## src/rtl/fifo_write_arbiter_if.sv

```systemverilog
// Write-port bundle between NumReq producers, the round-robin arbiter and one FIFO.
// master = arbiter side, slave = producers plus FIFO.
interface fifo_write_arbiter_if #(
  parameter int NumReq    = 4,
  parameter int DataWidth = 32
) ();
  logic [NumReq-1:0]           i_req_valid;
  logic [NumReq*DataWidth-1:0] i_req_data;
  logic [NumReq-1:0]           o_req_ready;
  logic                        o_fifo_write;
  logic [DataWidth-1:0]        o_fifo_write_data;
  logic                        i_fifo_full;
  logic [NumReq-1:0]           o_grant;
  logic                        o_busy;

  modport master (
    input  i_req_valid, i_req_data, i_fifo_full,
    output o_req_ready, o_fifo_write, o_fifo_write_data, o_grant, o_busy
  );

  modport slave (
    output i_req_valid, i_req_data, i_fifo_full,
    input  o_req_ready, o_fifo_write, o_fifo_write_data, o_grant, o_busy
  );
endinterface

```

## src/rtl/fifo_write_arbiter.sv

```systemverilog
// Round-robin burst arbiter sharing one FIFO write port between NumReq producers.
// Beats pass straight through on the accepting edge; nothing is stored here.
module fifo_write_arbiter #(
  parameter int NumReq    = 4,
  parameter int DataWidth = 32,
  parameter int MaxBurst  = 4
) (
  input  logic                 clk,
  input  logic                 i_rst_n,
  fifo_write_arbiter_if.master bus
);
  localparam int IdxW = (NumReq > 1) ? $clog2(NumReq) : 1;
  localparam int CntW = (MaxBurst > 1) ? $clog2(MaxBurst) : 1;

  localparam logic [0:0] ST_IDLE  = 1'b0;
  localparam logic [0:0] ST_GRANT = 1'b1;

  localparam logic [IdxW-1:0] LAST_IDX = IdxW'(NumReq - 1);
  localparam logic [CntW-1:0] CNT_LAST = CntW'(MaxBurst - 1);

  logic [0:0]      state_r;
  logic [IdxW-1:0] owner_r;
  logic [IdxW-1:0] rr_r;
  logic [CntW-1:0] cnt_r;

  logic [IdxW-1:0] sel_idx_s;
  logic            sel_found_s;
  logic [IdxW-1:0] rr_next_s;
  logic            in_grant_s;
  logic            owner_valid_s;
  logic            accept_s;
  logic            release_s;

  // First valid requester at or above the rr pointer, wrapping modulo NumReq
  always_comb begin
    sel_found_s = 1'b0;
    sel_idx_s   = '0;
    for (int k = 0; k < NumReq; k++) begin
      if (!sel_found_s && bus.i_req_valid[(int'(rr_r) + k) % NumReq]) begin
        sel_found_s = 1'b1;
        sel_idx_s   = IdxW'((int'(rr_r) + k) % NumReq);
      end else begin
        sel_found_s = sel_found_s;
      end
    end
  end

  // Handshake qualification; full stalls the owner but never releases it
  always_comb begin
    in_grant_s    = (state_r == ST_GRANT);
    owner_valid_s = bus.i_req_valid[owner_r];
    accept_s      = in_grant_s && owner_valid_s && !bus.i_fifo_full;
    release_s     = in_grant_s && (!owner_valid_s || (accept_s && (cnt_r == CNT_LAST)));
    rr_next_s     = (owner_r == LAST_IDX) ? '0 : (owner_r + IdxW'(1));
  end

  // Output decode straight from state so async reset clears every output at once
  always_comb begin
    bus.o_req_ready       = '0;
    bus.o_grant           = '0;
    bus.o_fifo_write      = accept_s;
    bus.o_fifo_write_data = '0;
    bus.o_busy            = in_grant_s;
    if (in_grant_s) begin
      bus.o_grant[owner_r] = 1'b1;
    end else begin
      bus.o_grant = '0;
    end
    if (accept_s) begin
      bus.o_req_ready[owner_r] = 1'b1;
      bus.o_fifo_write_data    = bus.i_req_data[int'(owner_r) * DataWidth +: DataWidth];
    end else begin
      bus.o_fifo_write_data = '0;
    end
  end

  // Arbitration state: owner, rr pointer, burst count
  always_ff @(posedge clk or negedge i_rst_n) begin
    if (!i_rst_n) begin
      state_r <= ST_IDLE;
      owner_r <= '0;
      rr_r    <= '0;
      cnt_r   <= '0;
    end else begin
      case (state_r)
        ST_IDLE: begin
          if (sel_found_s) begin
            owner_r <= sel_idx_s;
            cnt_r   <= '0;
            state_r <= ST_GRANT;
          end else begin
            state_r <= ST_IDLE;
          end
        end
        ST_GRANT: begin
          if (release_s) begin
            rr_r    <= rr_next_s;
            cnt_r   <= '0;
            state_r <= ST_IDLE;
          end else if (accept_s) begin
            cnt_r <= cnt_r + CntW'(1);
          end else begin
            cnt_r <= cnt_r;
          end
        end
        default: begin
          state_r <= ST_IDLE;
          cnt_r   <= '0;
        end
      endcase
    end
  end
endmodule
```

## src/flat_wrapper.sv

```systemverilog
// flat-port wrapper written by rule: the top's interface ports become plain ports
module fifo_write_arbiter_flat 
#(
  parameter int NumReq    = 4,
  parameter int DataWidth = 32,
  parameter int MaxBurst  = 4
)
  (clk, i_rst_n, bus_i_req_valid, bus_i_req_data, bus_i_fifo_full, bus_o_req_ready, bus_o_fifo_write, bus_o_fifo_write_data, bus_o_grant, bus_o_busy);
  fifo_write_arbiter_if #(.NumReq(NumReq), .DataWidth(DataWidth)) bus_i ();
  input  logic clk;
  input  logic i_rst_n;
  input wire logic [$bits(bus_i.i_req_valid)-1:0] bus_i_req_valid;
  input wire logic [$bits(bus_i.i_req_data)-1:0] bus_i_req_data;
  input wire logic [$bits(bus_i.i_fifo_full)-1:0] bus_i_fifo_full;
  output wire logic [$bits(bus_i.o_req_ready)-1:0] bus_o_req_ready;
  output wire logic [$bits(bus_i.o_fifo_write)-1:0] bus_o_fifo_write;
  output wire logic [$bits(bus_i.o_fifo_write_data)-1:0] bus_o_fifo_write_data;
  output wire logic [$bits(bus_i.o_grant)-1:0] bus_o_grant;
  output wire logic [$bits(bus_i.o_busy)-1:0] bus_o_busy;
  assign bus_i.i_req_valid = bus_i_req_valid;
  assign bus_i.i_req_data = bus_i_req_data;
  assign bus_i.i_fifo_full = bus_i_fifo_full;
  assign bus_o_req_ready = bus_i.o_req_ready;
  assign bus_o_fifo_write = bus_i.o_fifo_write;
  assign bus_o_fifo_write_data = bus_i.o_fifo_write_data;
  assign bus_o_grant = bus_i.o_grant;
  assign bus_o_busy = bus_i.o_busy;
  fifo_write_arbiter #(.NumReq(NumReq), .DataWidth(DataWidth), .MaxBurst(MaxBurst)) u_core (.clk(clk), .i_rst_n(i_rst_n), .bus(bus_i));
endmodule
```

## config.mk

```make
export PLATFORM = asap7
export DESIGN_NAME = fifo_write_arbiter_flat
export DESIGN_NICKNAME = d
export VERILOG_FILES = /design/src/rtl/fifo_write_arbiter_if.sv /design/src/rtl/fifo_write_arbiter.sv /design/src/flat_wrapper.sv
export SDC_FILE = /design/constraint.sdc
export NUM_CORES = 1
export LEC_CHECK = 0
export BUFFER_PORTS_ARGS = -buffer_cell BUFx4_ASAP7_75t_R
export CAP_MARGIN = 15
export CORE_AREA = 1 1 9.4 9.6
export CORNER = BC
export DETAILED_ROUTE_END_ITERATION = 16
export DIE_AREA = 0 0 10.4 10.6
export GPL_TIMING_DRIVEN = 1
export PLACE_DENSITY = 0.82
export RECOVER_POWER = 50
export SLEW_MARGIN = 40
export SYNTH_ARGS = -nofsm -noshare
export SYNTH_HDL_FRONTEND = slang
export SYNTH_SLANG_ARGS = --single-unit
```

## constraint.sdc

```tcl
# times in ps, capacitances in fF
create_clock -name clk -period 233 [get_ports clk]
set_input_delay 34.95 -clock clk [delete_from_list [all_inputs] [get_ports clk]]
set_output_delay 34.95 -clock clk [all_outputs]
set_load 10 [all_outputs]
```

==> results by group, run 1 <==
Outcome
  – Status: finished with violations
  – Violated checks: negative setup slack

Routing
  – Routed Antenna Nets: 0
  – Vias: approximately 3700
  – Residual DRC count: 0
  – M3 routed WL: around 520 um
  – Drt initial violations: 106
  – M4 routed WL: approximately 160 um
  – Drt wl/cell: 2.07 um
  – Via-per-instance ratio: approximately 6.7
  – Drt first pass iters: 4
  – Final wirelength: around 1.2 mm
  – Routed M2 length: around 350 um

Global route
  – First-pass GRT wire length: ~1.7 mm
  – Final global-route overflow total: 0
  – Aggregate global-route resource usage: 0.122
  – M4 GRT Util: 0.0417
  – Grt M3 use: 0.242
  – M2 Use GR: 0.244
  – Largest net degree at the start of global routing: 35
  – GRT busiest layer: M2
  – Vias in the first global route: between 3000 and 4000

Yosys
  – Top post-synthesis cells by area: AO21x1 (21%), AND2x2 (20%), OA211x2 (14%)
  – Post-Synthesis Cells: around 300
  – Post-synthesis sequential area ratio: 0.0902
  – Mean Syn Cell Area: between 0.09 and 0.1 um^2
  – Asr flop ratio synth: 1.00
  – Synth area leader: AO21x1
  – Synthesis-stage register bit count: 7
  – Ys flop type: DFFASRHQNx1
  – Yosys cell types: 26
  – Syn. warnings: 1
  – Cell area after synthesis: slightly below 30 um^2
  – Share of the synthesized area in the top cell type: 0.214

Layout
  – Commonest non-fill, non-tap cell in the layout: BUFx4
  – Post-route cell area: approximately 54 um^2
  – Most frequent cells in the layout: BUFx4 (139), AO21x1 (72), AND2x2 (67)
  – Cell Count, Final, Fillers Out: between 500 and 600
  – Filler cells: 387
  – Synth-to-Final Area Change: 83.2%
  – N_diodes: 0
  – Fin util: 0.769
  – Fraction of layout cells with a size suffix above 1: 0.739
  – Final net count: 630

STA
  – Slew headroom: 0.780
  – Max-slew violations: 0
  – Final setup margin: -24.5 ps
  – Tightest Pin Transition: a little over 70 ps
  – Post-Route Skew: around 1.5 ps
  – Max Fclk: about 3900 MHz
  – Final Hold Fails: 0
  – Minimum clock period: around 260 ps
  – Tcrit/Tclk final: 1.11
  – Setup violation total in the final timing report: 37
  – Setup Total Neg Slack: -820 ps
  – RSZ-0062 raised after global routing: true

Setup path
  – Worst setup SP type: flop
  – Critical path data arrival time: ~220 ps
  – Critical path's top delay family: buffers and inverters
  – Crit path required time: between 150 and 200 ps
  – Critical Path Most Common Cell: BUFx6f
  – Buf+Inv Stages, Crit Path: 4
  – Worst r2r dst: u_core.cnt_r[1]
  – Reg-to-reg setup timing slack: ~35 ps
  – Crit. End Element: primary output
  – R2R cell count: 8
  – Critical-path cell list: BUFx3 -> BUFx6f -> BUFx6f -> AND2x2 -> AO21x1 -> OR2x2 -> OA211x2 -> BUFx6f
  – Worst path max stage delay: 44 ps
  – Worst Setup SP: u_core.owner_r[0]
  – End point of the critical path: bus_o_fifo_write_data[12]
  – Worst r2r src: u_core.owner_r[0]
  – Setup Crit Path Kind: reg2out
  – Crit path max fanout: 16
  – Cell count along the critical path: 8
  – CP max-delay cell: DFFASRHQNx1

Die
  – Top Ports: 177
  – FP Rows: 31
  – Starting density of the core: 0.420
  – Core area: 70.1 um^2
  – Chip width: about 10 um
  – Die Area: roughly 110 um^2
  – Die Ht: about 11 um

Placement
  – Gpl congestion: roughly 0.56
  – Total placed cells including tap cells: approximately 530
  – Dpl cell area: 48.6 um^2
  – Buffers on Ports: around 180
  – DPL Wire Length: between 800 and 900 um

CTS
  – H-tree Lvls: 1
  – Hold-fix buffers at CTS: 0
  – Clock Sinks: 7
  – Worst-skew pair later-pin latency: roughly 28 ps
  – CTS Buf Count: 3
  – Max Root-Sink Buffers: 2
  – Clock-pin slew on the worst setup and hold paths: around 12 ps
  – Clock root cell: BUFx2
  – TritonCTS clock tree: done

Pwr
  – Leakage power: between 0.04 and 0.05 uW
  – Power Density: between 30000 and 40000 nW/um^2
  – VDD IR-drop max: 11.7 mV
  – Total power: ~2000 uW

Job
  – Max Cap Viol: 0

Min path
  – Worst Hold Class: in2async
[how the worst min path moves through the flow]
| stage | start | to | slack [ps] | cells after the start |
|---|---|---|---|---|
| after floorplan | i_rst_n | u_core.bus.o_busy | 18 | 0 |
| after global placement | i_rst_n | u_core.owner_r[1] | 39 | 1 |
| after detailed placement | i_rst_n | u_core.cnt_r[1] | 39 | 1 |
| after CTS | i_rst_n | u_core.cnt_r[1] | 5 | 1 |
| after global routing | i_rst_n | u_core.bus.o_busy | 4 | 1 |
| final | i_rst_n | u_core.bus.o_busy | 5 | 1 |
[where the power goes]
| part | switching [uW] | leakage [uW] | internal, uW |
|---|---|---|---|
| Clock | 17.9 | 0.000174 | 22.6 |
| Combinational | 875 | 0.0415 | 947 |
| Sequential | 25.8 | 0.000801 | 78.1 |
| Total | 918 | 0.0425 | 1050 |
[synthesized netlist by cell type, types with 4 or more instances]
cell         number
BUFx2            19
NOR2x1            9
AND2x2           67
BUFx6f            5
OR2x2            33
AO21x1           72
INVx1            10
AND3x1            7
DFFASRHQNx1       7
OR3x1             4
OA211x2          36
NAND2x1           4
[through the flow]
step | hold slack (ps) | worst slack, ps
after global placement | 39.0 | -4.96
after detailed placement | 39.1 | -9.34
after floorplan | 18.0 | 5.83
after global routing | 4.05 | -28.3
after CTS | 4.78 | -19.2
final | 4.85 | -24.5
[layer usage]
layer  part of all wire  up-vias
M1                    -     1428
M2                 0.30     1836
M3                 0.45      339
M4                 0.14      123
M5                 0.11        0
M6                    0        0
M7                    0        -
[state kept, by name, indices dropped and copies added (netlist names)]
name and cells:
u_core.owner_r 2, u_core.cnt_r 2, u_core.rr_r 2, u_core.bus.o_busy 1
[repair_timing]
item                                    4_1_cts  5_1_grt
setup buffers                                12        1
resized for setup                            98        9
endpoints found under the setup margin       37       37
cloned                                        8        0
pin swaps                                     8       12
[cell type report]
class | count | area [um^2] | share of cell area
clock buffer | 4 | 0.292 | 0.00541
inverter | 11 | 0.569 | 0.0105
multi-input combinational | 256 | 24.6 | 0.457
sequential | 7 | 2.65 | 0.0492
tap | 62 | 1.81 | 0.0335
tie | 7 | 0.306 | 0.00568
timing repair buffer | 209 | 23.7 | 0.439
[cells by family (layout without fill, tap and decap cells)]
group                     after synthesis  count (layout)  synth area share
buffers and inverters                  39             224             0.107
xor gates and xnor gates                1               1           0.00545
DFF                                     7               7            0.0902
other                                   1               7           0.00149
and+or+nand+nor                       130             136             0.393
AOI/OAI and AO/OA                     119             119             0.403
Note: power is estimated with default switching activity, not from simulation.
==> run 2: changes to the inputs <==
- CORE_AREA: 1 1 9.4 9.6 -> 1.2 1.2 9.6 9.8
- DIE_AREA: 0 0 10.4 10.6 -> 0 0 10.8 11
- clock period: 233 -> 242 ps (I/O delays scaled with it)
==> results by group, run 2 (synthesis results as in run 1) <==
Setup path
  – Crit. End Element: primary output
  – Critical-path cell list: BUFx6f -> BUFx4f -> OA21x2 -> AOI21x1 -> BUFx6f -> AND2x2 -> OA211x2 -> BUFx6f
  – Crit path required time: ~210 ps
  – Worst setup SP type: flop
  – Crit path max fanout: 9
  – Critical path data arrival time: 215 ps
  – Critical path's top delay family: buffers and inverters
  – Critical Path Most Common Cell: BUFx6f
  – Reg-to-reg setup timing slack: around 33 ps
  – Cell count along the critical path: 8
  – Setup Crit Path Kind: reg2out
  – R2R cell count: 6
  – Buf+Inv Stages, Crit Path: 4
  – CP max-delay cell: DFFASRHQNx1
  – Worst path max stage delay: 45 ps

CTS
  – Clock-pin slew on the worst setup and hold paths: 11 ps
  – Clock Sinks: 7
  – Clock root cell: BUFx2
  – TritonCTS clock tree: done
  – H-tree Lvls: 1
  – Max Root-Sink Buffers: 2
  – Hold-fix buffers at CTS: 0
  – CTS Buf Count: 3
  – Worst-skew pair later-pin latency: 28 ps

Die
  – Starting density of the core: 0.423
  – Die Ht: 11 um
  – Core area: 69.6 um^2
  – Chip width: between 10 and 15 um
  – Die Area: approximately 120 um^2
  – Top Ports: between 150 and 200
  – FP Rows: 31

Job
  – Max Cap Viol: 0

STA
  – Final setup margin: -9.55 ps
  – Tcrit/Tclk final: 1.04
  – Tightest Pin Transition: roughly 81 ps
  – Minimum clock period: about 250 ps
  – Final Hold Fails: 0
  – Setup violation total in the final timing report: 36
  – Max Fclk: about 4000 MHz
  – RSZ-0062 raised after global routing: true
  – Max-slew violations: 0
  – Setup Total Neg Slack: -248 ps
  – Post-Route Skew: roughly 1.8 ps
  – Slew headroom: 0.747

Layout
  – Commonest non-fill, non-tap cell in the layout: BUFx4
  – Top flop regs: u_core.cnt_r x2, u_core.owner_r x2, u_core.rr_r x2
  – Most frequent cells in the layout: BUFx4 (141), AO21x1 (72), AND2x2 (68)
  – Synth-to-Final Area Change: 77.0%
  – Fraction of layout cells with a size suffix above 1: 0.728
  – N_diodes: 0
  – Final net count: 618

Routing
  – Drt initial violations: 53
  – Vias: 3651
  – Residual DRC count: 0
  – Via-per-instance ratio: ~6.7
  – Routed Antenna Nets: 0
  – Drt first pass iters: 2
  – Drt wl/cell: 2.08 um
  – Final wirelength: around 1.1 mm

Pwr
  – P_int: 935 uW
  – Leakage power: just over 0.04 uW
  – Gate power share: 0.923
  – Net switching power: between 800 and 900 uW
  – Clk network pwr share: 0.021
  – Sw Ratio: 0.477
  – Share of power burned in registers: 0.056
  – VDD IR-drop max: just under 10 mV
  – Power Density: ~34000 nW/um^2
  – Total power: ~1800 uW

Outcome
  – Violated checks: negative setup slack
  – Status: finished with violations

Placement
  – Buffers on Ports: about 180
  – Pre-CTS WS: 4.80 ps
  – DPL Wire Length: between 800 and 900 um
  – Gpl congestion: 0.556

Global route
  – Final global-route overflow total: 0
  – First-pass GRT wire length: around 1.6 mm
  – Vias in the first global route: about 3400
  – Largest net degree at the start of global routing: 42
  – Aggregate global-route resource usage: 0.107

Min path
  – Worst Hold Class: in2async
-- run 2: layout make-up --
type | instances | area, um^2
inverter | 11 | 0.525
multi-input combinational | 257 | 24.6
sequential | 7 | 2.65
tie | 7 | 0.306
timing repair buffer | 196 | 21.9
tap | 62 | 1.81
clock buffer | 4 | 0.292
fill | 392 | 17.5
-- run 2: worst reg2reg max path: cells and delay by family (launching register included) --
family,cells,stage delay (ps)
AOI/OAI and AO/OA,3,72
buffers and inverters,1,44
DFF,1,47
and+or+nand+nor,2,41
-- run 2: worst paths after layout --
| check | startpoint | end |
|---|---|---|
| worst max-delay path | u_core.owner_r[0] | bus_o_fifo_write_data[0] |
| worst min-delay path | i_rst_n | u_core.cnt_r[0] |
| worst max register to register | u_core.owner_r[1] | u_core.rr_r[1] |
| worst min register to register | u_core.cnt_r[0] | u_core.cnt_r[0] |
| max in group asynchronous | i_rst_n | u_core.rr_r[1] |
| min in group clk | bus_i_fifo_full | u_core.cnt_r[0] |
-- run 2: per-stage QoR --
stage	utilization	hold slack [ps]	instance area, um^2	std cells
3_3_place_gp	0.694	39.9	48.3	527
5_1_grt	0.748	4.90	52.1	544
3_5_place_dp	0.694	40.3	48.3	527
2_1_floorplan	-	19.4	29.7	303
6_report	0.748	5.77	52.1	544
4_1_cts	0.734	5.64	51.1	537
-- run 2: power by group through the flow --
stage	Combinational (uW)	Clock, uW	Sequential [uW]
after global routing	1700	39.9	100
after CTS	1590	38.2	99.0
final	1650	38.0	99.3
after detailed placement	1460	0	104
after global placement	1460	0	103
after floorplan	1200	0	98.3
-- run 2: timing repair --
action	CTS	global route
gates resized for setup	80	4
cloned	3	6
endpoints found under the setup margin	36	36
setup buffers	3	1
pin swaps	7	9
-- run 2: per-layer routing --
layer | wire [um] | up-vias | GRT usage | share of wire
M2 | 353 | 1833 | 0.212 | 0.31
M3 | 503 | 297 | 0.204 | 0.44
M4 | 157 | 116 | 0.0446 | 0.14
M5 | 117 | 0 | 0.0628 | 0.10
M6 | 0 | 0 | 0 | 0
M1 | - | 1405 | - | -
M7 | 0 | - | 0 | 0
==> run 3: changes to the inputs <==
- HOLD_SLACK_MARGIN: default -> 6.0
- clock period: 242 -> 275 ps (I/O delays scaled with it)
==> results by group, run 3 (synthesis results as in run 1) <==
Die
  – Die Ht: 11 um
  – FP Rows: 31
  – Chip width: 10.8 um
  – Die Area: approximately 120 um^2
  – Top Ports: between 150 and 200
  – Starting density of the core: 0.423
  – Core area: about 70 um^2

Layout
  – Commonest non-fill, non-tap cell in the layout: BUFx4
  – Filler cells: around 440
  – Top flop regs: u_core.cnt_r x2, u_core.owner_r x2, u_core.rr_r x2
  – Fraction of layout cells with a size suffix above 1: 0.722
  – N_diodes: 0
  – Synth-to-Final Area Change: 68.7%
  – Cell Count, Final, Fillers Out: between 500 and 600
  – Final net count: about 610
  – Most frequent cells in the layout: BUFx4 (156), AO21x1 (72), AND2x2 (67)
  – Post-route cell area: 49.6 um^2
  – Register area: between 2 and 3 um^2
  – Area of the multi-input gates: 23.9 um^2

CTS
  – Max Root-Sink Buffers: 2
  – TritonCTS clock tree: done
  – Clock-pin slew on the worst setup and hold paths: around 11 ps
  – Worst-skew pair later-pin latency: 28 ps
  – CTS Buf Count: 3
  – Clock Sinks: 7
  – Clock root cell: BUFx2
  – H-tree Lvls: 1
  – Hold-fix buffers at CTS: 0

Pwr
  – Sw Ratio: 0.489
  – Leakage power: ~0.037 uW
  – Net switching power: between 700 and 800 uW
  – VDD IR-drop max: around 9.5 mV
  – Clk network pwr share: 0.023
  – Gate power share: 0.916
  – P_int: about 750 uW
  – Share of power burned in registers: 0.061
  – Power Density: between 20000 and 30000 nW/um^2

STA
  – Setup violation total in the final timing report: 0
  – Tcrit/Tclk final: 0.993
  – Setup Total Neg Slack: 0 ps
  – Final setup margin: around 1.9 ps
  – Post-Route Skew: about 1.5 ps
  – RSZ-0062 raised after global routing: true
  – Final Hold Fails: 0
  – Worst hold slack: 10.6 ps
  – Max Fclk: 3660 MHz
  – Slew headroom: 0.795
  – Max-slew violations: 0
  – Minimum clock period: 273 ps
  – Tightest Pin Transition: 65.7 ps

Routing
  – Via-per-instance ratio: about 6.5
  – Drt first pass iters: 3
  – Residual DRC count: 0
  – Routed Antenna Nets: 0
  – Drt initial violations: 107
  – Drt wl/cell: 2.03 um
  – Vias: around 3500
  – Final wirelength: between 1 and 1.5 mm

Job
  – Max Cap Viol: 0

Placement
  – Total placed cells including tap cells: between 500 and 600
  – Gpl congestion: around 0.56
  – Buffers on Ports: 176
  – Pre-CTS WS: ~19 ps
  – DPL Wire Length: 836 um
  – Dpl cell area: roughly 48 um^2

Global route
  – Final global-route overflow total: 0
  – Aggregate global-route resource usage: 0.105
  – Vias in the first global route: between 3000 and 4000
  – Largest net degree at the start of global routing: 39
  – First-pass GRT wire length: 1.61 mm

Setup path
  – Crit path required time: approximately 230 ps
  – Critical path data arrival time: 232 ps
  – Setup Crit Path Kind: reg2out
  – Crit path max fanout: 38
  – Crit. End Element: primary output
  – Worst setup SP type: flop

Min path
  – Worst Hold Class: in2async

Outcome
  – Status: complete, no violations
-- run 3: cell types whose count changed in the layout (fill, tap and decap cells not counted), sizes merged --
cell  before  now
AND2      76   71
BUF      200  194
-- run 3: what timing repair did --
item,CTS,global route
setup endpoints to repair,32,36
cloned,2,1
setup buffers,3,2
hold endpoints to repair,0,0
gates resized for setup,3,25
pin swaps,1,8
-- run 3: routing by layer --
layer | share of wire | global-route usage | routed length, um | vias to the layer above
M2 | 0.33 | 0.217 | 355 | 1723
M5 | 0.12 | 0.0673 | 126 | 0
M4 | 0.12 | 0.0310 | 125 | 112
M1 | - | - | - | 1378
M6 | 0 | 0 | 0 | 0
M3 | 0.44 | 0.199 | 472 | 267
M7 | 0 | 0 | 0 | -
-- run 3: final cells by class --
| type | count | area share |
|---|---|---|
| clock buffers | 4 | 0.00587 |
| inverters | 11 | 0.0103 |
| multi-input cells | 252 | 0.482 |
| flip-flops and latches | 7 | 0.0535 |
| well taps | 62 | 0.0364 |
| tie cells | 7 | 0.00617 |
| repair buffers | 190 | 0.406 |
-- run 3: worst paths after layout --
kind | startpoint | end | slack (ps) | depth (start not counted)
max reg2reg | u_core.owner_r[0] | u_core.cnt_r[1] | 71 | 7
min | i_rst_n | u_core.cnt_r[0] | 11 | 1
min in group clk | bus_i_fifo_full | u_core.cnt_r[0] | 47 | 3
max in group asynchronous | i_rst_n | u_core.owner_r[0] | 253 | 1
min reg2reg | u_core.cnt_r[0] | u_core.cnt_r[0] | 59 | 1
max | u_core.owner_r[0] | bus_o_fifo_write_data[7] | 2 | 7
-- run 3: power by group through the flow --
| stage | clock [uW] | sequential [uW] | combinational [uW] |
|---|---|---|---|
| 2_1_floorplan | 0 | 86.5 | 1050 |
| 3_3_place_gp | 0 | 90.3 | 1260 |
| 3_5_place_dp | 0 | 91.1 | 1260 |
| 4_1_cts | 34.0 | 89.6 | 1300 |
| 5_1_grt | 35.4 | 91.6 | 1390 |
| 6_report | 33.8 | 89.9 | 1340 |
-- run 3: metrics by stage --
| stage | util | total power, uW |
|---|---|---|
| final | 0.713 | 1470 |
| after global routing | 0.713 | 1520 |
| after CTS | 0.701 | 1420 |
| after detailed placement | 0.687 | 1360 |
| after global placement | 0.687 | 1350 |
| after floorplan | - | 1140 |
-- run 3: worst max-delay path, stage by stage (launching register included) --
cell and delay (ps):
DFFASRHQNx1 56, BUFx10 25, INVx2 10, BUFx12f 18
AO21x1 22, OR2x2 15, OA211x2 25, BUFx4f 19
